The PDK used here is IHP SG13G2 with a modified .lib file: the timing, capacitance and power values were changed, while the .lef, .gds and wire RC files are unchanged. All results below are for the modified .lib, and differ from what the original PDK gives.

==> src/rtl/kbd_pkg.sv <==
// kbd_pkg: shared definitions for the PS/2 keyboard receiver.
//   kbd_state_t  - frame FSM state encoding
//   KBD_CODE_W   - scan-code width
//   KBD_BREAK    - key-release prefix code
//   KBD_EXT      - extended-key prefix code
package kbd_pkg;

   typedef enum logic [1:0] {
      IDLE   = 2'd0,
      DATA   = 2'd1,
      PARITY = 2'd2,
      STOP   = 2'd3
   } kbd_state_t;

   localparam int KBD_CODE_W = 8;

   localparam logic [KBD_CODE_W-1:0] KBD_BREAK = 8'hF0;
   localparam logic [KBD_CODE_W-1:0] KBD_EXT   = 8'hE0;

endpackage

==> src/rtl/kbd_line_filter.sv <==
// kbd_line_filter: two-flop synchroniser followed by a run-length glitch
// filter for one PS/2 line. The filtered output only follows the synchronised
// value once FILTER_LEN consecutive samples disagree with the current output.
//   clk, rst_n  - system clock, asynchronous active-low reset
//   raw         - asynchronous PS/2 line
//   filt        - synchronised, filtered line (resets to 1, the idle level)
module kbd_line_filter #(
   parameter int FILTER_LEN = 4
) (
   input  logic clk,
   input  logic rst_n,
   input  logic raw,
   output logic filt
);

   localparam int CW = (FILTER_LEN > 1) ? $clog2(FILTER_LEN) : 1;
   localparam logic [CW-1:0] RUN_LOAD = CW'(FILTER_LEN - 1);

   logic          sync_q1;
   logic          sync_q2;
   logic [CW-1:0] run_cnt;

   // run_cnt counts down the samples still needed; any sample that agrees
   // with the current output restarts the run.
   always_ff @(posedge clk or negedge rst_n) begin
      if (!rst_n) begin
         sync_q1 <= 1'b1;
         sync_q2 <= 1'b1;
         run_cnt <= RUN_LOAD;
         filt    <= 1'b1;
      end else begin
         sync_q1 <= raw;
         sync_q2 <= sync_q1;
         if (sync_q2 == filt) begin
            run_cnt <= RUN_LOAD;
         end else if (run_cnt == '0) begin
            filt    <= sync_q2;
            run_cnt <= RUN_LOAD;
         end else begin
            run_cnt <= run_cnt - 1'b1;
         end
      end
   end

endmodule

==> src/rtl/kbd_rx_fifo.sv <==
// kbd_rx_fifo: PS/2 keyboard receiver with frame checking and a scan-code FIFO.
//   clk, rst_n  - system clock, asynchronous active-low reset
//   kbd[1:0]    - raw PS/2 lines, [0] clock, [1] data
//   code_data   - FIFO head scan code (valid while code_valid)
//   code_valid  - FIFO non-empty
//   code_ready  - consumer pops the head when high with code_valid
//   fifo_count  - entries held
//   overflow    - sticky, a good frame was dropped on a full FIFO
//   clr_ovf     - synchronous clear of overflow (a same-cycle drop wins)
//   frame_err   - one-cycle pulse on bad start/parity/stop or timeout
// Build option: define KBD_RX_PARITY_EN to enforce odd parity; otherwise the
// parity bit is sampled and ignored.
//
// state  | meaning
// IDLE   | waiting for a start bit (data low on clock fall)
// DATA   | shifting in 8 data bits, LSB first
// PARITY | waiting for the parity bit
// STOP   | waiting for the stop bit; push or flag error, then back to IDLE
module kbd_rx_fifo
   import kbd_pkg::*;
#(
   parameter int FILTER_LEN     = 4,
   parameter int FIFO_DEPTH     = 8,
   parameter int TIMEOUT_CYCLES = 50000
) (
   input  logic                          clk,
   input  logic                          rst_n,
   input  logic [1:0]                    kbd,
   output logic [KBD_CODE_W-1:0]         code_data,
   output logic                          code_valid,
   input  logic                          code_ready,
   output logic [$clog2(FIFO_DEPTH):0]   fifo_count,
   output logic                          overflow,
   input  logic                          clr_ovf,
   output logic                          frame_err
);

   localparam int AW = $clog2(FIFO_DEPTH);
   localparam int CW = AW + 1;
   localparam int TW = $clog2(TIMEOUT_CYCLES);
   localparam logic [TW-1:0] TMO_LOAD = TW'(TIMEOUT_CYCLES - 1);

   logic ps2_clk_f;
   logic ps2_dat_f;
   logic ps2_clk_d1;
   logic strobe_q;

   kbd_line_filter #(.FILTER_LEN(FILTER_LEN)) u_clk_filt (
      .clk   (clk),
      .rst_n (rst_n),
      .raw   (kbd[0]),
      .filt  (ps2_clk_f)
   );

   kbd_line_filter #(.FILTER_LEN(FILTER_LEN)) u_dat_filt (
      .clk   (clk),
      .rst_n (rst_n),
      .raw   (kbd[1]),
      .filt  (ps2_dat_f)
   );

   always_ff @(posedge clk or negedge rst_n) begin
      if (!rst_n) begin
         ps2_clk_d1 <= 1'b1;
         strobe_q   <= 1'b0;
      end else begin
         ps2_clk_d1 <= ps2_clk_f;
         strobe_q   <= ps2_clk_d1 & ~ps2_clk_f;
      end
   end

   kbd_state_t            state;
   logic [2:0]            bit_cnt;
   logic [KBD_CODE_W-1:0] shift_q;
   logic [TW-1:0]         tmo_cnt;
   logic                  push_q;
   logic [KBD_CODE_W-1:0] push_data;
   logic                  par_ok;

`ifdef KBD_RX_PARITY_EN
   logic par_q;
   assign par_ok = ^{shift_q, par_q};
`else
   assign par_ok = 1'b1;
`endif

   always_ff @(posedge clk or negedge rst_n) begin
      if (!rst_n) begin
         state     <= IDLE;
         bit_cnt   <= '0;
         shift_q   <= '0;
         tmo_cnt   <= TMO_LOAD;
         push_q    <= 1'b0;
         push_data <= '0;
         frame_err <= 1'b0;
`ifdef KBD_RX_PARITY_EN
         par_q     <= 1'b0;
`endif
      end else begin
         push_q    <= 1'b0;
         frame_err <= 1'b0;
         if (state == IDLE) begin
            tmo_cnt <= TMO_LOAD;
            if (strobe_q && !ps2_dat_f) begin
               state   <= DATA;
               bit_cnt <= '0;
            end
         end else if (strobe_q) begin
            tmo_cnt <= TMO_LOAD;
            unique case (state)
               DATA: begin
                  shift_q <= {ps2_dat_f, shift_q[KBD_CODE_W-1:1]};
                  bit_cnt <= bit_cnt + 1'b1;
                  if (bit_cnt == 3'd7) state <= PARITY;
               end
               PARITY: begin
`ifdef KBD_RX_PARITY_EN
                  par_q <= ps2_dat_f;
`endif
                  state <= STOP;
               end
               STOP: begin
                  if (ps2_dat_f && par_ok) begin
                     push_q    <= 1'b1;
                     push_data <= shift_q;
                  end else begin
                     frame_err <= 1'b1;
                  end
                  state <= IDLE;
               end
               default: state <= IDLE;
            endcase
         end else if (tmo_cnt == '0) begin
            // bus went quiet mid-frame: drop the partial byte
            state     <= IDLE;
            frame_err <= 1'b1;
         end else begin
            tmo_cnt <= tmo_cnt - 1'b1;
         end
      end
   end

   logic [KBD_CODE_W-1:0] mem [FIFO_DEPTH];
   logic [AW-1:0]         wr_ptr;
   logic [AW-1:0]         rd_ptr;
   logic [AW-1:0]         rd_next;
   logic [CW-1:0]         count_q;
   logic                  full;
   logic                  pop;
   logic                  push_ok;
   logic                  ovf_evt;

   assign code_valid = (count_q != '0);
   assign full       = (count_q == CW'(FIFO_DEPTH));
   assign pop        = code_valid & code_ready;
   // a pop frees a slot in the same cycle, so a full FIFO still accepts
   assign push_ok    = push_q & (~full | pop);
   assign ovf_evt    = push_q & full & ~pop;
   assign rd_next    = rd_ptr + 1'b1;
   assign fifo_count = count_q;

   always_ff @(posedge clk) begin
      if (push_ok) mem[wr_ptr] <= push_data;
   end

   always_ff @(posedge clk or negedge rst_n) begin
      if (!rst_n) begin
         wr_ptr    <= '0;
         rd_ptr    <= '0;
         count_q   <= '0;
         code_data <= '0;
         overflow  <= 1'b0;
      end else begin
         if (push_ok) wr_ptr <= wr_ptr + 1'b1;
         if (pop)     rd_ptr <= rd_next;
         case ({push_ok, pop})
            2'b10:   count_q <= count_q + 1'b1;
            2'b01:   count_q <= count_q - 1'b1;
            default: count_q <= count_q;
         endcase
         // head register: prefetch the next entry on a pop, or take the
         // incoming byte directly when it becomes the new head
         if (pop) begin
            if (count_q > CW'(1))  code_data <= mem[rd_next];
            else if (push_ok)      code_data <= push_data;
         end else if (!code_valid && push_ok) begin
            code_data <= push_data;
         end
         if (ovf_evt)      overflow <= 1'b1;
         else if (clr_ovf) overflow <= 1'b0;
      end
   end

endmodule
==> config.mk <==
export PLATFORM = ihp-sg13g2
export DESIGN_NAME = kbd_rx_fifo
export DESIGN_NICKNAME = d
export VERILOG_FILES = /design/src/rtl/kbd_pkg.sv /design/src/rtl/kbd_line_filter.sv /design/src/rtl/kbd_rx_fifo.sv
export SDC_FILE = /design/constraint.sdc
export NUM_CORES = 1
export LEC_CHECK = 0
export BUFFER_PORTS_ARGS = -buffer_cell sg13g2_buf_1
export CAP_MARGIN = 20
export CORE_MARGIN = 20
export CORE_UTILIZATION = 61
export CTS_CLUSTER_DIAMETER = 200
export DETAILED_ROUTE_END_ITERATION = 10
export GPL_TIMING_DRIVEN = 1
export LIB_FILES = /design/modified/sg13g2_stdcell_typ_1p20V_25C.lib
export PLACE_DENSITY = 0.82
export SKIP_LAST_GASP = 1
export SLEW_MARGIN = 20
export SYNTH_ARGS = -nofsm -noshare
export SYNTH_HDL_FRONTEND = slang
export SYNTH_HIERARCHICAL = 1
export SYNTH_SLANG_ARGS = --single-unit
==> constraint.sdc <==
create_clock -name clk -period 1.6 [get_ports clk]
set_clock_uncertainty 0.05 [all_clocks]
set_input_delay 0.24 -clock clk [delete_from_list [all_inputs] [get_ports clk]]
set_output_delay 0.24 -clock clk [all_outputs]
set_load 0.02 [all_outputs]
==> ihp-sg13g2_excerpts/config.mk <==
# From ihp-sg13g2/config.mk (excerpt)
# A value set with ?= is a default, which the design's own settings replace.
export DONT_USE_CELLS += \
sg13g2_lgcp_1 \
sg13g2_sighold \
sg13g2_slgcp_1 \
sg13g2_dfrbp_2
export IO_PLACER_V ?= Metal2
export IO_PLACER_H ?= Metal3
export CORE_MARGIN ?= 17.5
export PLACE_DENSITY ?= 0.65
export MIN_ROUTING_LAYER    ?= Metal2
export MAX_ROUTING_LAYER    ?= Metal5
==> ihp-sg13g2_excerpts/tech.lef <==
# From ihp-sg13g2/lef/sg13g2_tech.lef (excerpt)
LAYER Metal1
  TYPE ROUTING ;
  DIRECTION HORIZONTAL ;
  PITCH 0.42 ;
  WIDTH 0.16 ;
END Metal1
LAYER Metal2
  TYPE ROUTING ;
  DIRECTION VERTICAL ;
  PITCH 0.48 ;
  WIDTH 0.20 ;
END Metal2
LAYER Metal3
  TYPE ROUTING ;
  DIRECTION HORIZONTAL ;
  PITCH 0.42 ;
  WIDTH 0.20 ;
END Metal3
LAYER Metal4
  TYPE ROUTING ;
  DIRECTION VERTICAL ;
  PITCH 0.48 ;
  WIDTH 0.20 ;
END Metal4
LAYER Metal5
  TYPE ROUTING ;
  DIRECTION HORIZONTAL ;
  PITCH 0.42 ;
  WIDTH 0.20 ;
END Metal5
# From ihp-sg13g2/lef/sg13g2_stdcell.lef (excerpt)
SITE CoreSite
  CLASS CORE ;
  SIZE 0.48 BY 3.78 ;
END CoreSite
==> ihp-sg13g2_excerpts/setRC.tcl <==
# From ihp-sg13g2/setRC.tcl (excerpt)
# Resistance in kohm and capacitance in pF, per um of wire. Final timing uses extracted values instead.
set_layer_rc -layer Metal2 -resistance 2.53519E-03 -capacitance 1.69121E-04
set_layer_rc -layer Metal3 -resistance 1.54329E-03 -capacitance 1.82832E-04
set_layer_rc -layer Metal4 -resistance 6.31424E-04 -capacitance 1.66454E-04
set_layer_rc -layer Metal5 -resistance 6.84051E-04 -capacitance 8.57431E-05
set_wire_rc -signal -resistance 2.07259E-03 -capacitance 1.73072E-04
set_wire_rc -clock -resistance 2.48603E-03 -capacitance 1.44812E-04
==> ihp-sg13g2_excerpts/modified/cells.lib <==
/* Modified .lib (not the original IHP SG13G2 values) */
/* Excerpt of the modified library that the flow read. It holds, for a selection of cell families,
   the type with the most instances after synthesis of run 1. It also covers part of the worst setup
   path after synthesis of run 1. Some of that path's arcs have their delay table, with only the
   index points near the path's slews and loads. Of an arc's conditions, only those that set its
   delay on the path are kept. Further tables are examples, with their first few index points only.
   Other cells, attributes and tables are omitted. */
/* /design/modified/sg13g2_stdcell_typ_1p20V_25C.lib (modified) */
library (sg13g2_stdcell_typ_1p20V_25C) {
  delay_model : table_lookup;
  capacitive_load_unit (1,pf);
  leakage_power_unit : "1pW";
  time_unit : "1ns";
  voltage_unit : "1V";
  input_threshold_pct_fall : 50;
  input_threshold_pct_rise : 50;
  nom_voltage : 1.2;
  output_threshold_pct_fall : 50;
  output_threshold_pct_rise : 50;
  slew_lower_threshold_pct_fall : 20;
  slew_lower_threshold_pct_rise : 20;
  slew_upper_threshold_pct_fall : 80;
  slew_upper_threshold_pct_rise : 80;
  power_lut_template (POWER_7x7ds1) {
    variable_1 : input_transition_time;
    variable_2 : total_output_net_capacitance;
  }
  lu_table_template (TIMING_DELAY_7x7ds1) {
    variable_1 : input_net_transition;
    variable_2 : total_output_net_capacitance;
  }
  power_lut_template (passive_POWER_7x1ds1) {
    variable_1 : input_transition_time;
  }
  cell (sg13g2_a21oi_1) {
    area : 9.072;
    cell_leakage_power : 138.517;
    pin (Y) {
      direction : "output";
      function : "!((A1*A2)+B1)";
      timing () {
        related_pin : "A1";
        timing_sense : negative_unate;
        timing_type : combinational;
        cell_rise (TIMING_DELAY_7x7ds1) {
          index_1 ("0.0186, 0.0966, 0.174");
          index_2 ("0.001, 0.0234, 0.039");
          values ( \
            "0.0717726, 0.273416, 0.411166", \
            "0.111151, 0.323078, 0.461477", \
            "0.132707, 0.364832, 0.504992" \
          );
        }
      }
    }
    pin (A1) {
      direction : "input";
      capacitance : 0.00328517;
      rise_capacitance : 0.00325465;
      fall_capacitance : 0.00331569;
    }
    pin (A2) {
      direction : "input";
      capacitance : 0.00332394;
      rise_capacitance : 0.00337444;
      fall_capacitance : 0.00327344;
    }
    pin (B1) {
      direction : "input";
      capacitance : 0.00313734;
      rise_capacitance : 0.00321419;
      fall_capacitance : 0.00306049;
    }
  }
  cell (sg13g2_and2_1) {
    area : 9.072;
    cell_leakage_power : 159.628;
    pin (X) {
      direction : "output";
      function : "(A*B)";
      timing () {
        related_pin : "A";
        timing_sense : positive_unate;
        timing_type : combinational;
        cell_rise (TIMING_DELAY_7x7ds1) {
          index_1 ("0.0186, 0.0966");
          index_2 ("0.001, 0.0234");
          values ( \
            "0.102761, 0.209377", \
            "0.152655, 0.26078" \
          );
        }
      }
    }
    pin (A) {
      direction : "input";
      capacitance : 0.00236458;
      rise_capacitance : 0.00236626;
      fall_capacitance : 0.00236289;
    }
    pin (B) {
      direction : "input";
      capacitance : 0.00235859;
      rise_capacitance : 0.00240823;
      fall_capacitance : 0.00230895;
    }
  }
  cell (sg13g2_buf_1) {
    area : 7.2576;
    cell_leakage_power : 82.7377;
    pin (X) {
      direction : "output";
      function : "A";
    }
    pin (A) {
      direction : "input";
      capacitance : 0.00226339;
      rise_capacitance : 0.00229273;
      fall_capacitance : 0.00223405;
    }
  }
  cell (sg13g2_buf_8) {
    area : 23.5872;
    pin (X) {
      direction : "output";
      function : "A";
      timing () {
        related_pin : "A";
        timing_sense : positive_unate;
        timing_type : combinational;
        cell_fall (TIMING_DELAY_7x7ds1) {
          index_1 ("0.0186, 0.0966");
          index_2 ("0.001, 0.1872, 0.312");
          values ( \
            "0.0699753, 0.142728, 0.182375", \
            "0.11122, 0.185316, 0.225029" \
          );
        }
      }
    }
    pin (A) {
      direction : "input";
      capacitance : 0.00856578;
      rise_capacitance : 0.00870885;
      fall_capacitance : 0.00842272;
    }
  }
  cell (sg13g2_dfrbpq_1) {
    area : 48.9888;
    cell_leakage_power : 428.833;
    pin (Q) {
      direction : "output";
      function : "IQ";
      timing () {
        related_pin : "CLK";
        timing_sense : non_unate;
        timing_type : rising_edge;
        cell_rise (TIMING_DELAY_7x7ds1) {
          index_1 ("0.0186, 0.0966");
          index_2 ("0.0234, 0.039");
          values ( \
            "0.31461, 0.376118", \
            "0.368777, 0.43045" \
          );
        }
      }
    }
    pin (CLK) {
      direction : "input";
      capacitance : 0.00235423;
      rise_capacitance : 0.00252395;
      fall_capacitance : 0.00215622;
      internal_power () {
        rise_power (passive_POWER_7x1ds1) {
          index_1 ("0.0186, 0.0966");
          values ( \
            "0.00563387, 0.00543685" \
          );
        }
      }
    }
    pin (D) {
      direction : "input";
      capacitance : 0.00120668;
      rise_capacitance : 0.0011981;
      fall_capacitance : 0.00121526;
    }
    pin (RESET_B) {
      direction : "input";
      capacitance : 0.00432366;
      rise_capacitance : 0.0043321;
      fall_capacitance : 0.00431662;
    }
    ff (IQ,IQN) {
      clear : "RESET_B'";
      clocked_on : "CLK";
      next_state : "D";
    }
  }
  cell (sg13g2_inv_1) {
    area : 5.4432;
    cell_leakage_power : 56.0728;
    pin (Y) {
      direction : "output";
      function : "!(A)";
    }
    pin (A) {
      direction : "input";
      capacitance : 0.00309685;
      rise_capacitance : 0.00315274;
      fall_capacitance : 0.00304097;
    }
  }
  cell (sg13g2_inv_4) {
    area : 10.8864;
    pin (Y) {
      direction : "output";
      function : "!(A)";
      timing () {
        related_pin : "A";
        timing_sense : negative_unate;
        timing_type : combinational;
        cell_fall (TIMING_DELAY_7x7ds1) {
          index_1 ("0.0186, 0.0966");
          index_2 ("0.001, 0.0936, 0.156");
          values ( \
            "0.0201681, 0.0894217, 0.132609", \
            "0.0396556, 0.145919, 0.192902" \
          );
        }
      }
    }
    pin (A) {
      direction : "input";
      capacitance : 0.0121188;
      rise_capacitance : 0.0123361;
      fall_capacitance : 0.0119014;
    }
  }
  cell (sg13g2_mux2_1) {
    area : 18.144;
    cell_leakage_power : 224.168;
    pin (X) {
      direction : "output";
      function : "(!S*A0)+(S*A1)";
      timing () {
        related_pin : "S";
        timing_sense : negative_unate;
        timing_type : combinational;
        when : "(A0 * !A1)";
        cell_fall (TIMING_DELAY_7x7ds1) {
          index_1 ("0.0186, 0.0966, 0.174");
          index_2 ("0.001, 0.0234");
          values ( \
            "0.192664, 0.284511", \
            "0.239069, 0.330816", \
            "0.26864, 0.360223" \
          );
        }
      }
      internal_power () {
        related_pin : "S";
        rise_power (POWER_7x7ds1) {
          index_1 ("0.0186, 0.0966, 0.174");
          index_2 ("0.001, 0.0234, 0.039");
          values ( \
            "0.00553683, 0.005769, 0.00578577", \
            "0.00548111, 0.00570151, 0.00573713", \
            "0.00546208, 0.00563929, 0.00567686" \
          );
        }
      }
    }
    pin (A0) {
      direction : "input";
      capacitance : 0.00239127;
      rise_capacitance : 0.00242779;
      fall_capacitance : 0.00235475;
    }
    pin (A1) {
      direction : "input";
      capacitance : 0.00248076;
      rise_capacitance : 0.00251713;
      fall_capacitance : 0.0024444;
    }
    pin (S) {
      direction : "input";
      capacitance : 0.00434327;
      rise_capacitance : 0.00438307;
      fall_capacitance : 0.00430347;
    }
  }
  cell (sg13g2_nand2_1) {
    area : 7.2576;
    cell_leakage_power : 58.4968;
    pin (Y) {
      direction : "output";
      function : "!(A*B)";
    }
    pin (A) {
      direction : "input";
      capacitance : 0.0032611;
      rise_capacitance : 0.00330823;
      fall_capacitance : 0.00321397;
    }
    pin (B) {
      direction : "input";
      capacitance : 0.00336528;
      rise_capacitance : 0.00349851;
      fall_capacitance : 0.00323203;
    }
  }
  cell (sg13g2_nand4_1) {
    area : 10.8864;
    pin (Y) {
      direction : "output";
      function : "!(A*B*C*D)";
      timing () {
        related_pin : "D";
        timing_sense : negative_unate;
        timing_type : combinational;
        cell_rise (TIMING_DELAY_7x7ds1) {
          index_1 ("0.0186, 0.0966, 0.174");
          index_2 ("0.001, 0.0234, 0.039");
          values ( \
            "0.0492146, 0.144167, 0.207762", \
            "0.097313, 0.207298, 0.271528", \
            "0.126081, 0.259785, 0.329622" \
          );
        }
      }
    }
    pin (A) {
      direction : "input";
      capacitance : 0.00324426;
      rise_capacitance : 0.00327979;
      fall_capacitance : 0.00320873;
    }
    pin (B) {
      direction : "input";
      capacitance : 0.00340168;
      rise_capacitance : 0.00351089;
      fall_capacitance : 0.00329247;
    }
    pin (C) {
      direction : "input";
      capacitance : 0.00342285;
      rise_capacitance : 0.00354641;
      fall_capacitance : 0.00329928;
    }
    pin (D) {
      direction : "input";
      capacitance : 0.00338925;
      rise_capacitance : 0.00352704;
      fall_capacitance : 0.00325148;
    }
  }
  cell (sg13g2_nor2_1) {
    area : 7.2576;
    cell_leakage_power : 94.5328;
    pin (Y) {
      direction : "output";
      function : "!(A+B)";
      timing () {
        related_pin : "A";
        timing_sense : negative_unate;
        timing_type : combinational;
        cell_rise (TIMING_DELAY_7x7ds1) {
          index_1 ("0.0186, 0.0966");
          index_2 ("0.001, 0.0234, 0.039");
          values ( \
            "0.0453037, 0.18675, 0.283712", \
            "0.0708594, 0.220363, 0.317651" \
          );
        }
      }
    }
    pin (A) {
      direction : "input";
      capacitance : 0.00294946;
      rise_capacitance : 0.00292181;
      fall_capacitance : 0.0029771;
    }
    pin (B) {
      direction : "input";
      capacitance : 0.00283149;
      rise_capacitance : 0.00290299;
      fall_capacitance : 0.00275998;
    }
  }
  cell (sg13g2_o21ai_1) {
    area : 9.072;
    cell_leakage_power : 163.366;
    pin (Y) {
      direction : "output";
      function : "!((A1+A2)*B1)";
      timing () {
        related_pin : "A1";
        timing_sense : negative_unate;
        timing_type : combinational;
        cell_rise (TIMING_DELAY_7x7ds1) {
          index_1 ("0.0186, 0.0966, 0.174");
          index_2 ("0.001, 0.0234");
          values ( \
            "0.104941, 0.351094", \
            "0.149697, 0.40197", \
            "0.178798, 0.445511" \
          );
        }
      }
      internal_power () {
        related_pin : "B1";
        rise_power (POWER_7x7ds1) {
          index_1 ("0.0186, 0.0966, 0.174");
          index_2 ("0.001, 0.0234");
          values ( \
            "0.000914854, 0.00119228", \
            "0.000832005, 0.00106478", \
            "0.000912103, 0.000986637" \
          );
        }
      }
    }
    pin (A1) {
      direction : "input";
      capacitance : 0.00286582;
      rise_capacitance : 0.00294455;
      fall_capacitance : 0.00278708;
    }
    pin (A2) {
      direction : "input";
      capacitance : 0.00283951;
      rise_capacitance : 0.00299841;
      fall_capacitance : 0.00268061;
    }
    pin (B1) {
      direction : "input";
      capacitance : 0.00272819;
      rise_capacitance : 0.00280468;
      fall_capacitance : 0.00265169;
    }
  }
  cell (sg13g2_or3_1) {
    area : 12.7008;
    cell_leakage_power : 93.8807;
    pin (X) {
      direction : "output";
      function : "(A+B+C)";
    }
    pin (A) {
      direction : "input";
      capacitance : 0.0031909;
      rise_capacitance : 0.00320392;
      fall_capacitance : 0.0031779;
    }
    pin (B) {
      direction : "input";
      capacitance : 0.00310898;
      rise_capacitance : 0.00315419;
      fall_capacitance : 0.00306378;
    }
    pin (C) {
      direction : "input";
      capacitance : 0.00295579;
      rise_capacitance : 0.00307425;
      fall_capacitance : 0.00283734;
    }
  }
  cell (sg13g2_or4_2) {
    area : 16.3296;
    pin (X) {
      direction : "output";
      function : "(A+B+C+D)";
      timing () {
        related_pin : "B";
        timing_sense : positive_unate;
        timing_type : combinational;
        cell_fall (TIMING_DELAY_7x7ds1) {
          index_1 ("0.0186, 0.0966, 0.174");
          index_2 ("0.001, 0.0468, 0.078");
          values ( \
            "0.276603, 0.405224, 0.460404", \
            "0.308974, 0.437513, 0.492453", \
            "0.33449, 0.463389, 0.51879" \
          );
        }
      }
    }
    pin (A) {
      direction : "input";
      capacitance : 0.00315854;
      rise_capacitance : 0.00317168;
      fall_capacitance : 0.00314539;
    }
    pin (B) {
      direction : "input";
      capacitance : 0.00306901;
      rise_capacitance : 0.00310851;
      fall_capacitance : 0.00302951;
    }
    pin (C) {
      direction : "input";
      capacitance : 0.0030301;
      rise_capacitance : 0.00309003;
      fall_capacitance : 0.00297018;
    }
    pin (D) {
      direction : "input";
      capacitance : 0.00292501;
      rise_capacitance : 0.00305432;
      fall_capacitance : 0.00279572;
    }
  }
  cell (sg13g2_tiehi) {
    area : 7.2576;
    cell_leakage_power : 47.0335;
    pin (L_HI) {
      direction : "output";
      function : "1";
    }
  }
  cell (sg13g2_xnor2_1) {
    area : 14.5152;
    cell_leakage_power : 126.599;
    pin (Y) {
      direction : "output";
      function : "!(A^B)";
      timing () {
        related_pin : "A";
        timing_sense : non_unate;
        timing_type : combinational;
        cell_rise (TIMING_DELAY_7x7ds1) {
          index_1 ("0.0186, 0.0966, 0.174");
          index_2 ("0.001, 0.0234, 0.039");
          values ( \
            "0.0913854, 0.313177, 0.464263", \
            "0.137656, 0.367219, 0.518917", \
            "0.166399, 0.413897, 0.566904" \
          );
        }
      }
    }
    pin (A) {
      direction : "input";
      capacitance : 0.00494718;
      rise_capacitance : 0.00497638;
      fall_capacitance : 0.00491797;
    }
    pin (B) {
      direction : "input";
      capacitance : 0.00447771;
      rise_capacitance : 0.00449646;
      fall_capacitance : 0.00445897;
    }
  }
}
Results with the modified .lib:
# Yosys cells after proc, flatten, opt, wreduce, memory -nomap -nowiden
# Memory sizes are Yosys's and may differ from the RTL's.
# Index checks and enable logic that the tools add are counted.
# op_classes
add_sub_neg	8
order_cmp	1
eq_ne	13
n_mux	35
n_bitwise	12
reduce_logical	22
# ops
operator	count
16-bit 2-to-1 mux	3
8-bit 2-to-1 mux	4
2-bit 2-to-1 mux	9
16-bit zero test	1
16-bit by 1-bit subtractor with 16-bit output, second input constant	1
1-bit 2-to-1 mux	13
3-bit 2-to-1 mux	4
2-bit nonzero test	5
3-bit by 1-bit adder with 3-bit output, second input constant	3
3-bit AND reduction	3
4-bit one-hot mux with 2 select lines	1
2-bit equality test, second input constant	3
2-bit zero test	3
1-bit inverter	6
2-bit AND reduction	3
1-bit AND	5
4-bit by 1-bit adder with 4-bit output, second input constant	1
2-bit by 1-bit equality test with 1-bit output, second input constant	2
4-bit equality test, second input constant	1
4-bit by 1-bit greater-than comparator with 1-bit output, second input constant	1
4-bit inequality test, second input constant	1
2-bit one-hot mux with 2 select lines	1
4-bit AND reduction	1
4-bit nonzero test	1
other kinds (11)	15
# totals
ff_bits	70
ramBits	64
input_bits	6
out_inout_bits	15
mem_count	1
# memory_table
memory	words	word_bits	read_ports	rd_ports_with_merged_regs	write_ports	line	text
mem	8	8	1	0	1	kbd_rx_fifo.sv:143	logic [KBD_CODE_W-1:0] mem [FIFO_DEPTH];

# Logic depth before layout (Yosys ltp)
# Gate-level depths: netlist of run 1.
# depth
ltp_word	7
ltp_mapped	7

# Modules after synthesis
# The synthesis of run 1 kept the hierarchy.
# by_module_without_submodules
module	instances	cells_per_inst	area_per_inst_um2	seq_area_each_um2
kbd_rx_fifo	1	472	11013.3	6074.6
kbd_line_filter	2	13	328.4	244.9

# Least setup slack after synthesis of run 1
# Ideal clock, no wire load.
# synth_timing
kind	register -> register
start	reg count_q[3], in the netlist fifo_count[3]
end	mem mem[7][6]
setup_ns	0.180
arrival_time_ns	1.341
setup_slack_ns	0.030
stages_incl_launch_ff	8
period_less_slack_ns	1.570
path_cell_list	dfrbpq_1 -> buf_8 -> inv_4 -> or4_2 -> buf_8 -> nand4_1 -> buf_8 -> mux2_1
# synth_between
elab_chain_len	6
word_cells_on_any_way	8
# synth_lines
item	line	text
start: declaration	kbd_rx_fifo.sv:147	logic [CW-1:0] count_q;
start signal: assignment	kbd_rx_fifo.sv:177	2'b10: count_q <= count_q + 1'b1;
start signal: assignment	kbd_rx_fifo.sv:178	2'b01: count_q <= count_q - 1'b1;
start signal: assignment	kbd_rx_fifo.sv:179	default: count_q <= count_q;
4-bit nonzero test or 4-bit equality test (tied branches)	kbd_rx_fifo.sv:153, kbd_rx_fifo.sv:154	
1-bit AND or 1-bit inverter (tied branches)	kbd_rx_fifo.sv:155, kbd_rx_fifo.sv:157	
1-bit bitwise OR (*)	kbd_rx_fifo.sv:157	assign push_ok = push_q & (~full | pop);
1-bit AND (*)	kbd_rx_fifo.sv:157	
1-bit 2-to-1 mux (*)	kbd_rx_fifo.sv:163	if (push_ok) mem[wr_ptr] <= push_data;
1-bit 2-to-1 mux (not written as such) (*)	kbd_rx_fifo.sv:163	
end: declaration	kbd_rx_fifo.sv:143	
# Every way passes the cells marked *; elsewhere a longest branch is shown, timed or not.

# Worst setup path after layout of run 1
# layout_timing
start	reg count_q[1], in the netlist fifo_count[1]
end	mem mem[7][1]
# Same word-level chain as after synthesis.

# Use of the excerpt's cells after synthesis of run 1
# synth_cells_by_type
cell_type	count	area_um2
dfrbpq_1	134	6564.5
mux2_1	110	1995.8
o21ai_1	19	172.4
nor2_1	18	130.6
inv_1	17	92.5
a21oi_1	16	145.2
nand2_1	15	108.9
buf_1	14	101.6
buf_8	12	283.0
xnor2_1	10	145.2
nand4_1	10	108.9
and2_1	7	63.5
or3_1	6	76.2
or4_2	1	16.3
inv_4	1	10.9
tiehi	1	7.3
types not in the excerpt (22)	107	1647.3
all cells	498	11670.1

# Worst setup path after synthesis of run 1, arc by arc
# Ideal clock, no wire load.
# synth_launch
kind	register -> register
launch_clk_at_ns	0.0000
# synth_arcs
cell_type	arc	edges	in_slew_ns	fanout	load_cap_pF	arc_delay_ns	out_arrival_ns
dfrbpq_1	CLK to Q	rise to rise	0.0000	2	0.0287	0.3226	0.3226
buf_8	A to X	rise to rise	0.1766	8	0.0353	0.1475	0.4701
inv_4	A to Y	rise to fall	0.0421	3	0.0090	0.0330	0.5031
or4_2	B to X	fall to fall	0.0214	2	0.0117	0.3078	0.8109
buf_8	A to X	fall to fall	0.0815	10	0.0327	0.1158	0.9267
nand4_1	D to Y	fall to rise	0.0330	1	0.0087	0.0918	1.0184
buf_8	A to X	rise to rise	0.0932	8	0.0351	0.1172	1.1356
mux2_1	S to X	rise to fall	0.0377	1	0.0012	0.2049	1.3405
# synth_capture
arrival_time_ns	1.3405
required_ns	1.3704
setup_slack_ns	0.0299

Results with the modified .lib:
==> results of run 1 <==
==> per-stage QoR <==
stage                     hold WS, ns  instances  power, W  worst slack, ns
final                           0.159        675   0.00581           0.0222
after detailed placement        0.219        609   0.00375          -0.0170
after global placement          0.214        609   0.00370         -0.00498
after floorplan                 0.213        561   0.00354           0.0299
after global routing            0.171        675   0.00614          -0.0364
after CTS                       0.165        668   0.00581          -0.0158
==> final cells by class <==
type / instances / area share (%)
clock buffers: 55 / 6.77
multi-input cells: 300 / 32.4
repair buffers: 103 / 7.74
tie cells: 64 / 3.45
flip-flops and latches: 134 / 48.9
inverters: 19 / 0.822
==> metal layers <==
layer / track usage, % / vias to the layer above / wire (um)
Metal3: 12.1 / 121 / 7670
Metal1: - / 2171 / -
Metal5: 0 / - / 0
Metal2: 20.9 / 1885 / 9840
Metal4: 0.158 / 0 / 639
==> what timing repair did <==
item	in CTS	in global routing
endpoints found under the setup margin	22	86
resized for setup	5	19
hold endpoints to repair	3	0
setup buffers	1	7
pin swaps	1	8
hold buffers	3	0
==> worst register-to-register path, delay by kind of cell, from the launching register on <==
kind	cells	stage delay, ns
buf+inv	2	0.27
flops	1	0.26
mux	1	0.24
simple gates	3	0.57
==> kinds of logic after synthesis <==
kind of cell           count (synthesis)  synth area share (%)
XOR/XNOR                              12                  1.49
other                                  1                0.0622
multiplexers                         126                  22.3
AO/OA/AOI/OAI                         45                  3.75
AND/OR/NAND/NOR                      117                  9.70
flip-flops                           134                  56.3
buffers and inverters                 63                  6.42
==> sequential cells by signal (all words and copies together), names as in the netlist <==
register and flops:
code_data 8, u_dat_filt/run_cnt 2, u_clk_filt/sync_q1 1, u_dat_filt/filt 1, u_dat_filt/sync_q2 1, tmo_cnt 16, u_clk_filt/run_cnt 2, ps2_clk_d1 1
state 2, u_clk_filt/filt 1, bit_cnt 3, overflow 1, fifo_count 4, wr_ptr 3, push_data 8, push_q 1
frame_err 1, mem 64, rd_ptr 3, shift_q 8, strobe_q 1, u_clk_filt/sync_q2 1, u_dat_filt/sync_q1 1
==> worst paths after layout <==
check,start,to,slack [ns],cells past startpoint
max in group asynchronous,rst_n,u_clk_filt/run_cnt[0]$_DFF_PN1_,0.92,3
min,rst_n,shift_q[6]$_DFFE_PN0P_,0.16,1
max,fifo_count[1]$_DFFE_PN0P_,mem[7][1]$_DFFE_PP_,0.02,6
max reg2reg,fifo_count[1]$_DFFE_PN0P_,mem[7][1]$_DFFE_PP_,0.02,6
min in group clk,u_dat_filt/sync_q1$_DFF_PN1_,u_dat_filt/sync_q2$_DFF_PN1_,0.23,0
min reg2reg,u_dat_filt/sync_q1$_DFF_PN1_,u_dat_filt/sync_q2$_DFF_PN1_,0.23,0
==> placed cells by master (no fill, tap or decap), drive strengths merged, types with 12 or more instances in the layout <==
cell    count
buf       155
dfrbpq    134
mux2      110
tiehi      64
o21ai      19
inv        19
nor2       18
nand2      17
a21oi      16
mux4       16
nand3      12
==> report_power, final <==
group	internal [W]	total, W	switching, W
Combinational	0.000518	0.00104	0.000518
Sequential	0.00253	0.00273	0.000196
Clock	0.00115	0.00205	0.000895
==> run_results.csv, run 1 <==
group,metric,value,unit
outcome,status,"finished, violations left",
outcome,violations,"fanout limit",
layout,multi_input_area,4360,sq um
timing,finalSetupTns,0,ns
layout,fin_area,13500,sq um
clock_tree,clock_sinks,134,
detailed_routing,dr.pass1.iters,4,
critical_path,cp-start-kind,"flop",
synth,synth_top_cells_by_count,"dfrbpq_1, mux2_1, o21ai_1, nor2_1, inv_1",
detailed_routing,initialDrtViolationCount,186,
layout,nets,677,
global_route,grt_max_degree,17,
critical_path,crit_buf_inv,2,
critical_path,end_kind,"flop",
critical_path,cpPeakStageDelay,0.30,ns
clock_tree,cts_tree,"done",
layout,drive_above_1_share,15.9,%
synth,seq_area_frac_synth,56.3,%
clock_tree,numCtsBuffers,49,
timing,post-route-min-period,1.58,ns
critical_path,required,1.85,ns
layout,antenna_cells,0,
detailed_routing,route.vias.total,4177,
timing,fin_crit_sh,98.6,%
synth,avgSynthCellArea,23.4,sq um
layout,post-route-util,73.8,%
clock_tree,htree_levels,5,
floorplanning,coreArea,18200,sq um
global_route,overflow,0,
synth,ys.flop_type,"dfrbpq_1",
hold_path,hp-class,"in2async",
global_route,grt_pass1_wl,29.3,mm
placed_design,place_area,12400,sq um
timing,slew_headroom,85.4,%
timing,finalSetupViolations,0,
power_and_ir_drop,ir_drop,3.33,mV
timing,finalMaxSlewViolations,0,
synth,yosysTopAreaCell,"dfrbpq_1",
detailed_routing,finalWirelength,18.2,mm
synth,synth_cells,498,
job,drv_cap,0,
clock_tree,root_buffer,"buf_4",
clock_tree,ctsLongestPathBuffers,3,
floorplanning,die_h,178,um
timing,grt_setup_unrepaired,"true",
placed_design,io_buffers,20,
floorplanning,fp.dieArea,31800,sq um
floorplanning,core.rowCount,35,
synth,postSynthRegisterBits,134,
floorplanning,die_w,178,um
synth,yosys-top-cells-area,"dfrbpq_1, mux2_1, mux4_1",
timing,drv_fanout,1,
critical_path,crit_family,"simple AND/OR/NAND/NOR gates",
global_route,grt_pass1_vias,4380,
global_route,track_usage,8.04,%
placed_design,dp_hpwl,12.3,mm
detailed_routing,antenna_left,0,
critical_path,critical_path.slowest_cell,"or4_2",
synth,ys.warnings.count,5,
floorplanning,taps,0,
floorplanning,initial_utilization,64.0,%
detailed_routing,viasPerCell,6.19,
layout,nFillCells,695,
synth,syn_area,11700,sq um
clock_tree,clkLatencyLatePin,0.48,ns
timing,hold_violations,0,
timing,worst_slew_pin_slew,0.367,ns
critical_path,worst-setup-path-type,"reg2reg",
detailed_routing,drc,0,
power_and_ir_drop,p_leak,331,nW
power_and_ir_drop,power_density,432,nW/um^2
placed_design,gp_congestion,0.463,
layout,seq_area,6580,sq um
synth,yosysTopAreaCellShare,56.3,%
critical_path,worstPathCellList,"or2_2 > or4_2 > buf_8 > nand4_1 > buf_8 > mux2_1",
clock_tree,cts.reportedPaths.clkPinSlew,0.04,ns
synth,synth.distinct_cells,38,
floorplanning,io_pins,21,
layout,syn_to_final_growth,15.3,%
detailed_routing,wl_per_cell,26.9,um
timing,fmax,634,MHz
critical_path,arrival,1.83,ns
critical_path,cpMostUsedCell,"buf_8",
global_route,antenna_found_initial,0,
synth,synth.most_common_cell,"dfrbpq_1",
critical_path,cp_max_fo,8,
No activity file was read; power rests on OpenSTA's default activity.
==> run 2: changes to the inputs <==
Settings changed: PLACE_DENSITY 0.82 to 0.8, SETUP_SLACK_MARGIN set to 0.15.
Results with the modified .lib:
==> run 2 against run 1 <==
The run still ends with fanout limit unresolved. Utilization increased by 3.6 points. Wire length increased by 8.8%. Fmax decreased by 0.79%. Die area unchanged.
==> run_results.csv, run 2 (same netlist as run 1, synthesis figures left out) <==
group,metric,value,unit
outcome,status,"finished, violations left",
outcome,violations,"fanout limit",
clock_tree,numCtsBuffers,49,
critical_path,startpoint,"fifo_count[1]$_DFFE_PN0P_",
floorplanning,coreArea,18200,sq um
timing,drv_fanout,1,
detailed_routing,dr.pass1.iters,5,
clock_tree,clock_sinks,134,
timing,hold_violations,0,
detailed_routing,initialDrtViolationCount,213,
critical_path,crit_family,"simple AND/OR/NAND/NOR gates",
power_and_ir_drop,ir_drop,5.37,mV
detailed_routing,finalWirelength,19.8,mm
detailed_routing,antenna_left,0,
timing,post-route-min-period,1.59,ns
layout,mostFrequentLayoutCells,"dfrbpq_1, mux2_1, buf_1",
floorplanning,taps,0,
placed_design,io_buffers,20,
layout,top_register,"mem",
clock_tree,cts.reportedPaths.clkPinSlew,0.04,ns
timing,slew_headroom,88.2,%
critical_path,rr_startpoint,"fifo_count[1]$_DFFE_PN0P_",
critical_path,arrival,1.84,ns
clock_tree,cts_tree,"done",
clock_tree,htree_levels,5,
layout,antenna_cells,0,
hold_path,hp-class,"in2async",
clock_tree,root_buffer,"buf_4",
detailed_routing,route.vias.total,4399,
critical_path,critical_path.slowest_cell,"or4_2",
global_route,grt_pass1_vias,4446,
power_and_ir_drop,p_leak,312,nW
layout,nets,703,
floorplanning,fp.dieArea,31800,sq um
timing,whs,0.117,ns
critical_path,worst-path-stages,6,
floorplanning,io_pins,21,
job,drv_cap,0,
timing,fmax,629,MHz
critical_path,reg2reg_slack,0.01,ns
floorplanning,die_h,178,um
timing,grt_setup_unrepaired,"true",
critical_path,endpoint,"mem[5][1]$_DFFE_PP_",
floorplanning,core.rowCount,35,
placed_design,gp_congestion,0.471,
timing,finalSetupViolations,0,
placed_design,place_area,12400,sq um
clock_tree,ctsLongestPathBuffers,3,
critical_path,end_kind,"flop",
layout,largest_reg_flops,64,
detailed_routing,drc,0,
critical_path,cpMostUsedCell,"buf_8",
power_and_ir_drop,power,0.00597,W
layout,post-route-util,77.4,%
critical_path,required,1.85,ns
layout,reg.largest.list,"mem: 64 flops, tmo_cnt: 16 flops",
layout,final_common_cell,"dfrbpq_1",
global_route,antenna_found_initial,0,
power_and_ir_drop,power_density,423,nW/um^2
timing,finalMaxSlewViolations,0,
critical_path,cpPeakStageDelay,0.31,ns
critical_path,reg2reg_depth,6,
floorplanning,die_w,178,um
critical_path,cp_max_fo,8,
global_route,overflow,0,
timing,fin_crit_sh,99.4,%
layout,fin_area,14100,sq um
floorplanning,initial_utilization,64.0,%
global_route,grt_max_degree,17,
layout,drive_above_1_share,21.7,%
placed_design,dp_hpwl,12.5,mm
global_route,grt_pass1_wl,29.7,mm
critical_path,worst-setup-path-type,"reg2reg",
critical_path,crit_buf_inv,2,
detailed_routing,wl_per_cell,28.2,um
detailed_routing,viasPerCell,6.28,
timing,worst_slew_pin_slew,0.295,ns
global_route,track_usage,8.19,%
critical_path,worstReg2RegEnd,"mem[5][1]$_DFFE_PP_",
layout,syn_to_final_growth,20.9,%
critical_path,worstPathCellList,"or2_2 > or4_2 > buf_8 > nand4_1 > buf_8 > mux2_1",
critical_path,cp-start-kind,"flop",
clock_tree,clkLatencyLatePin,0.48,ns
run 2: cell count changes in the layout (fill, tap and decap cells not counted), moves of 8 or more:
cell	change
buf_1	+11
buf_8	+11
dfrbpq_2	+8
dfrbpq_1	-8
run 2: stage by stage:
stage	cells	worst slack (ns)	setup TNS, ns
global placement	610	0.0355	0
global route	701	-0.100	-2.29
detailed placement	610	-0.00947	-0.0144
finish	701	0.00972	0
floorplan	561	0.112	0
CTS	685	0.0177	0
run 2: power by group:
part / switching [W] / total [W] / internal, W
combinational: 0.000594 / 0.00120 / 0.000603
clock: 0.000891 / 0.00204 / 0.00115
sequential: 0.000195 / 0.00273 / 0.00254
run 2: cell type report:
class / count / area (sq um)
inverters: 19 / 112
flip-flops and latches: 134 / 6590
clock buffers: 55 / 911
repair buffers: 129 / 1540
fillers: 625 / 4120
multi-input cells: 300 / 4490
tie cells: 64 / 464
run 2: worst reg2reg max path, stage by stage (launching register included):
cell	delay (ns)
dfrbpq_2	0.28
or2_2	0.19
or4_2	0.31
buf_8	0.12
nand4_1	0.09
buf_8	0.14
mux2_1	0.23
run 2: what timing repair did:
action	CTS	global route
endpoints found under the hold margin	3	0
gates resized for setup	38	44
pin swaps	15	31
setup buffers	17	16
setup endpoints to repair	95	112
hold buffers	3	0
run 2: worst min-delay path by stage:
stage                     cells past startpoint                           end  slack, ns
final                                         1        tmo_cnt[2]$_DFFE_PN1P_       0.12
after global routing                          1        tmo_cnt[1]$_DFFE_PN1P_       0.11
after CTS                                     1        tmo_cnt[2]$_DFFE_PN1P_       0.11
after detailed placement                      0  u_dat_filt/sync_q2$_DFF_PN1_       0.22
after global placement                        0  u_dat_filt/sync_q2$_DFF_PN1_       0.21
after floorplan                               0  u_clk_filt/sync_q2$_DFF_PN1_       0.21
run 2: layer usage:
layer | up-vias | routed length, um | track usage (%)
Metal1 | 2242 | - | -
Metal3 | 144 | 7810 | 12.0
Metal4 | 0 | 768 | 0.287
Metal2 | 2013 | 11200 | 21.6
Metal5 | - | 0 | 0
==> run 3: changes to the inputs <==
Settings changed: CORE_UTILIZATION 61 to 65, PLACE_DENSITY 0.8 to 0.85.
Clock period 1.6 ns to 1.9 ns, I/O delays scaled along.
Results with the modified .lib:
==> run 3 against run 2 <==
The run still ends with fanout limit unresolved. Total power is 19% lower. Global-route usage is 0.12 points lower. Flip-flop and latch count stayed put. Non-clock buffer count is 38 lower. Critical endpoint is now mem[5][2]$_DFFE_PP_. Largest power group unchanged.
==> run_results.csv, run 3 (same netlist as run 1, synthesis figures left out) <==
group,metric,value,unit
timing,finalMaxSlewViolations,0,
layout,multi_input_area,4350,sq um
power_and_ir_drop,p_leak,283,nW
layout,mostFrequentLayoutCells,"dfrbpq_1, mux2_1, buf_1",
clock_tree,cts.reportedPaths.clkPinSlew,0.04,ns
power_and_ir_drop,p_int,0.00351,W
power_and_ir_drop,swShare,27.8,%
floorplanning,coreArea,17100,sq um
detailed_routing,route.metal3.wl,7.33,mm
critical_path,required,2.14,ns
floorplanning,die_w,174,um
detailed_routing,antenna_left,0,
power_and_ir_drop,ir_drop,3.04,mV
timing,post-route-min-period,1.74,ns
global_route,grt_max_degree,17,
critical_path,rr_startpoint,"fifo_count[1]$_DFFE_PN0P_",
floorplanning,core.rowCount,34,
hold_path,holdPathEnd,"overflow$_DFFE_PN0P_",
layout,post-route-util,77.2,%
placed_design,dp.cells,595,
layout,drive_above_1_share,13.0,%
floorplanning,die_h,174,um
job,drv_cap,0,
critical_path,reg2reg_depth,7,
placed_design,dp_hpwl,12.3,mm
layout,largest_reg_flops,64,
detailed_routing,drc,0,
layout,antenna_cells,0,
detailed_routing,viasPerCell,6.26,
timing,drv_fanout,1,
floorplanning,taps,0,
layout,syn_to_final_growth,13.4,%
timing,slew_headroom,84.6,%
placed_design,io_buffers,20,
hold_path,min_path_cells,3,
detailed_routing,route.vias.total,4152,
clock_tree,htree_levels,5,
critical_path,startpoint,"fifo_count[1]$_DFFE_PN0P_",
power_and_ir_drop,power_switching,0.00135,W
power_and_ir_drop,combPwrFrac,16.9,%
detailed_routing,dr.pass1.iters,4,
power_and_ir_drop,power,0.00486,W
critical_path,cp_max_fo,8,
clock_tree,clock_sinks,134,
critical_path,reg2reg_slack,0.16,ns
critical_path,worst-setup-path-type,"reg2reg",
global_route,grt_pass1_wl,28.5,mm
clock_tree,numCtsBuffers,49,
outcome,status,"finished, violations left",
clock_tree,cts_tree,"done",
timing,finalSetupTns,0,ns
detailed_routing,metal4_length,567,um
timing,finalSetupViolations,0,
timing,whs,0.0204,ns
critical_path,end_kind,"flop",
clock_tree,root_buffer,"buf_4",
clock_tree,ctsLongestPathBuffers,3,
clock_tree,clkLatencyLatePin,0.48,ns
critical_path,cp-start-kind,"flop",
outcome,violations,"fanout limit",
hold_path,hp-class,"in2reg",
layout,top_register,"mem",
layout,final_cells,663,
layout,nets,665,
placed_design,gp_congestion,0.489,
floorplanning,fp.dieArea,30300,sq um
critical_path,worstReg2RegEnd,"mem[5][2]$_DFFE_PP_",
layout,seq_area,6560,sq um
global_route,track_usage,8.06,%
power_and_ir_drop,pwr-share-clk,35.5,%
timing,fmax,575,MHz
timing,grt_setup_unrepaired,"true",
floorplanning,initial_utilization,68.0,%
layout,reg.largest.list,"mem: 64 flops, tmo_cnt: 16 flops",
detailed_routing,wl_per_cell,27.1,um
detailed_routing,initialDrtViolationCount,207,
power_and_ir_drop,power_density,367,nW/um^2
critical_path,arrival,1.98,ns
power_and_ir_drop,power_frac_seq,47.6,%
timing,hold_violations,0,
detailed_routing,finalWirelength,18.0,mm
layout,nFillCells,626,
timing,worst_slew_pin_slew,0.385,ns
floorplanning,io_pins,21,
detailed_routing,wl_metal2,10.0,mm
layout,final_common_cell,"dfrbpq_1",
hold_path,min_from,"clr_ovf",
global_route,antenna_found_initial,0,
global_route,grt_pass1_vias,4294,
global_route,overflow,0,
timing,fin_crit_sh,91.5,%
==> run 3: cell count changes in the layout (fill, tap and decap cells not counted), moves of 3 or more <==
cell and delta:
buf_8 -21, dfrbpq_1 +14, dfrbpq_2 -14, buf_1 -9
a21oi_1 +6, a21oi_2 -6, buf_2 -6, nor4_1 +6
nor4_2 -6, nand2_1 +3, nand2_2 -3
==> run 3: power groups by stage <==
stage | clock network [W] | logic (W) | registers [W]
2_1_floorplan | 0 | 0.000726 | 0.00225
3_3_place_gp | 0 | 0.000781 | 0.00232
3_5_place_dp | 0 | 0.000815 | 0.00234
4_1_cts | 0.00174 | 0.000818 | 0.00232
5_1_grt | 0.00188 | 0.000895 | 0.00234
6_report | 0.00172 | 0.000821 | 0.00231
==> run 3: final cells by class <==
type / count / share of cell area (%)
Tie cell: 64 / 3.51
Clock buffer: 55 / 6.88
Timing Repair Buffer: 91 / 6.31
Multi-Input combinational cell: 300 / 32.9
Sequential cell: 134 / 49.6
Inverter: 19 / 0.836
==> run 3: metal layers <==
metal	share of wire, %	vias up	GRT usage [%]
Metal5	0.089	-	0
Metal4	3.2	4	0
Metal3	41	107	11.7
Metal2	56	1891	21.7
Metal1	-	2150	-
==> run 3: per-stage QoR <==
stage          setup slack [ns]  cell area, sq um
5_1_grt                  0.0929             13200
2_1_floorplan             0.330             12100
3_5_place_dp             0.0685             12100
6_report                  0.162             13200
3_3_place_gp              0.127             12100
4_1_cts                   0.156             13100
==> run 3: how the worst max path moves through the flow <==
| stage | end | slack (ns) | cells past startpoint |
|---|---|---|---|
| after floorplan | mem[7][6]$_DFFE_PP_ | 0.33 | 7 |
| after global placement | mem[5][3]$_DFFE_PP_ | 0.13 | 7 |
| after detailed placement | mem[6][2]$_DFFE_PP_ | 0.07 | 7 |
| after CTS | mem[6][3]$_DFFE_PP_ | 0.16 | 7 |
| after global routing | mem[5][2]$_DFFE_PP_ | 0.09 | 7 |
| final | mem[5][2]$_DFFE_PP_ | 0.16 | 7 |
==> run 3: repair_timing <==
action	CTS	global route
cloned	0	0
pin swaps	0	4
endpoints found under the setup margin	40	59
gates resized for setup	6	8
endpoints found under the hold margin	2	0
setup buffers	0	11
hold buffers	2	0
==> run 3: worst max-delay path, cell delays in order (launching register included) <==
cell and delay (ns):
dfrbpq_1 0.26, or2_2 0.17, or4_2 0.33, buf_8 0.12, buf_16 0.08, nand4_1 0.08, buf_4 0.20, mux2_1 0.25
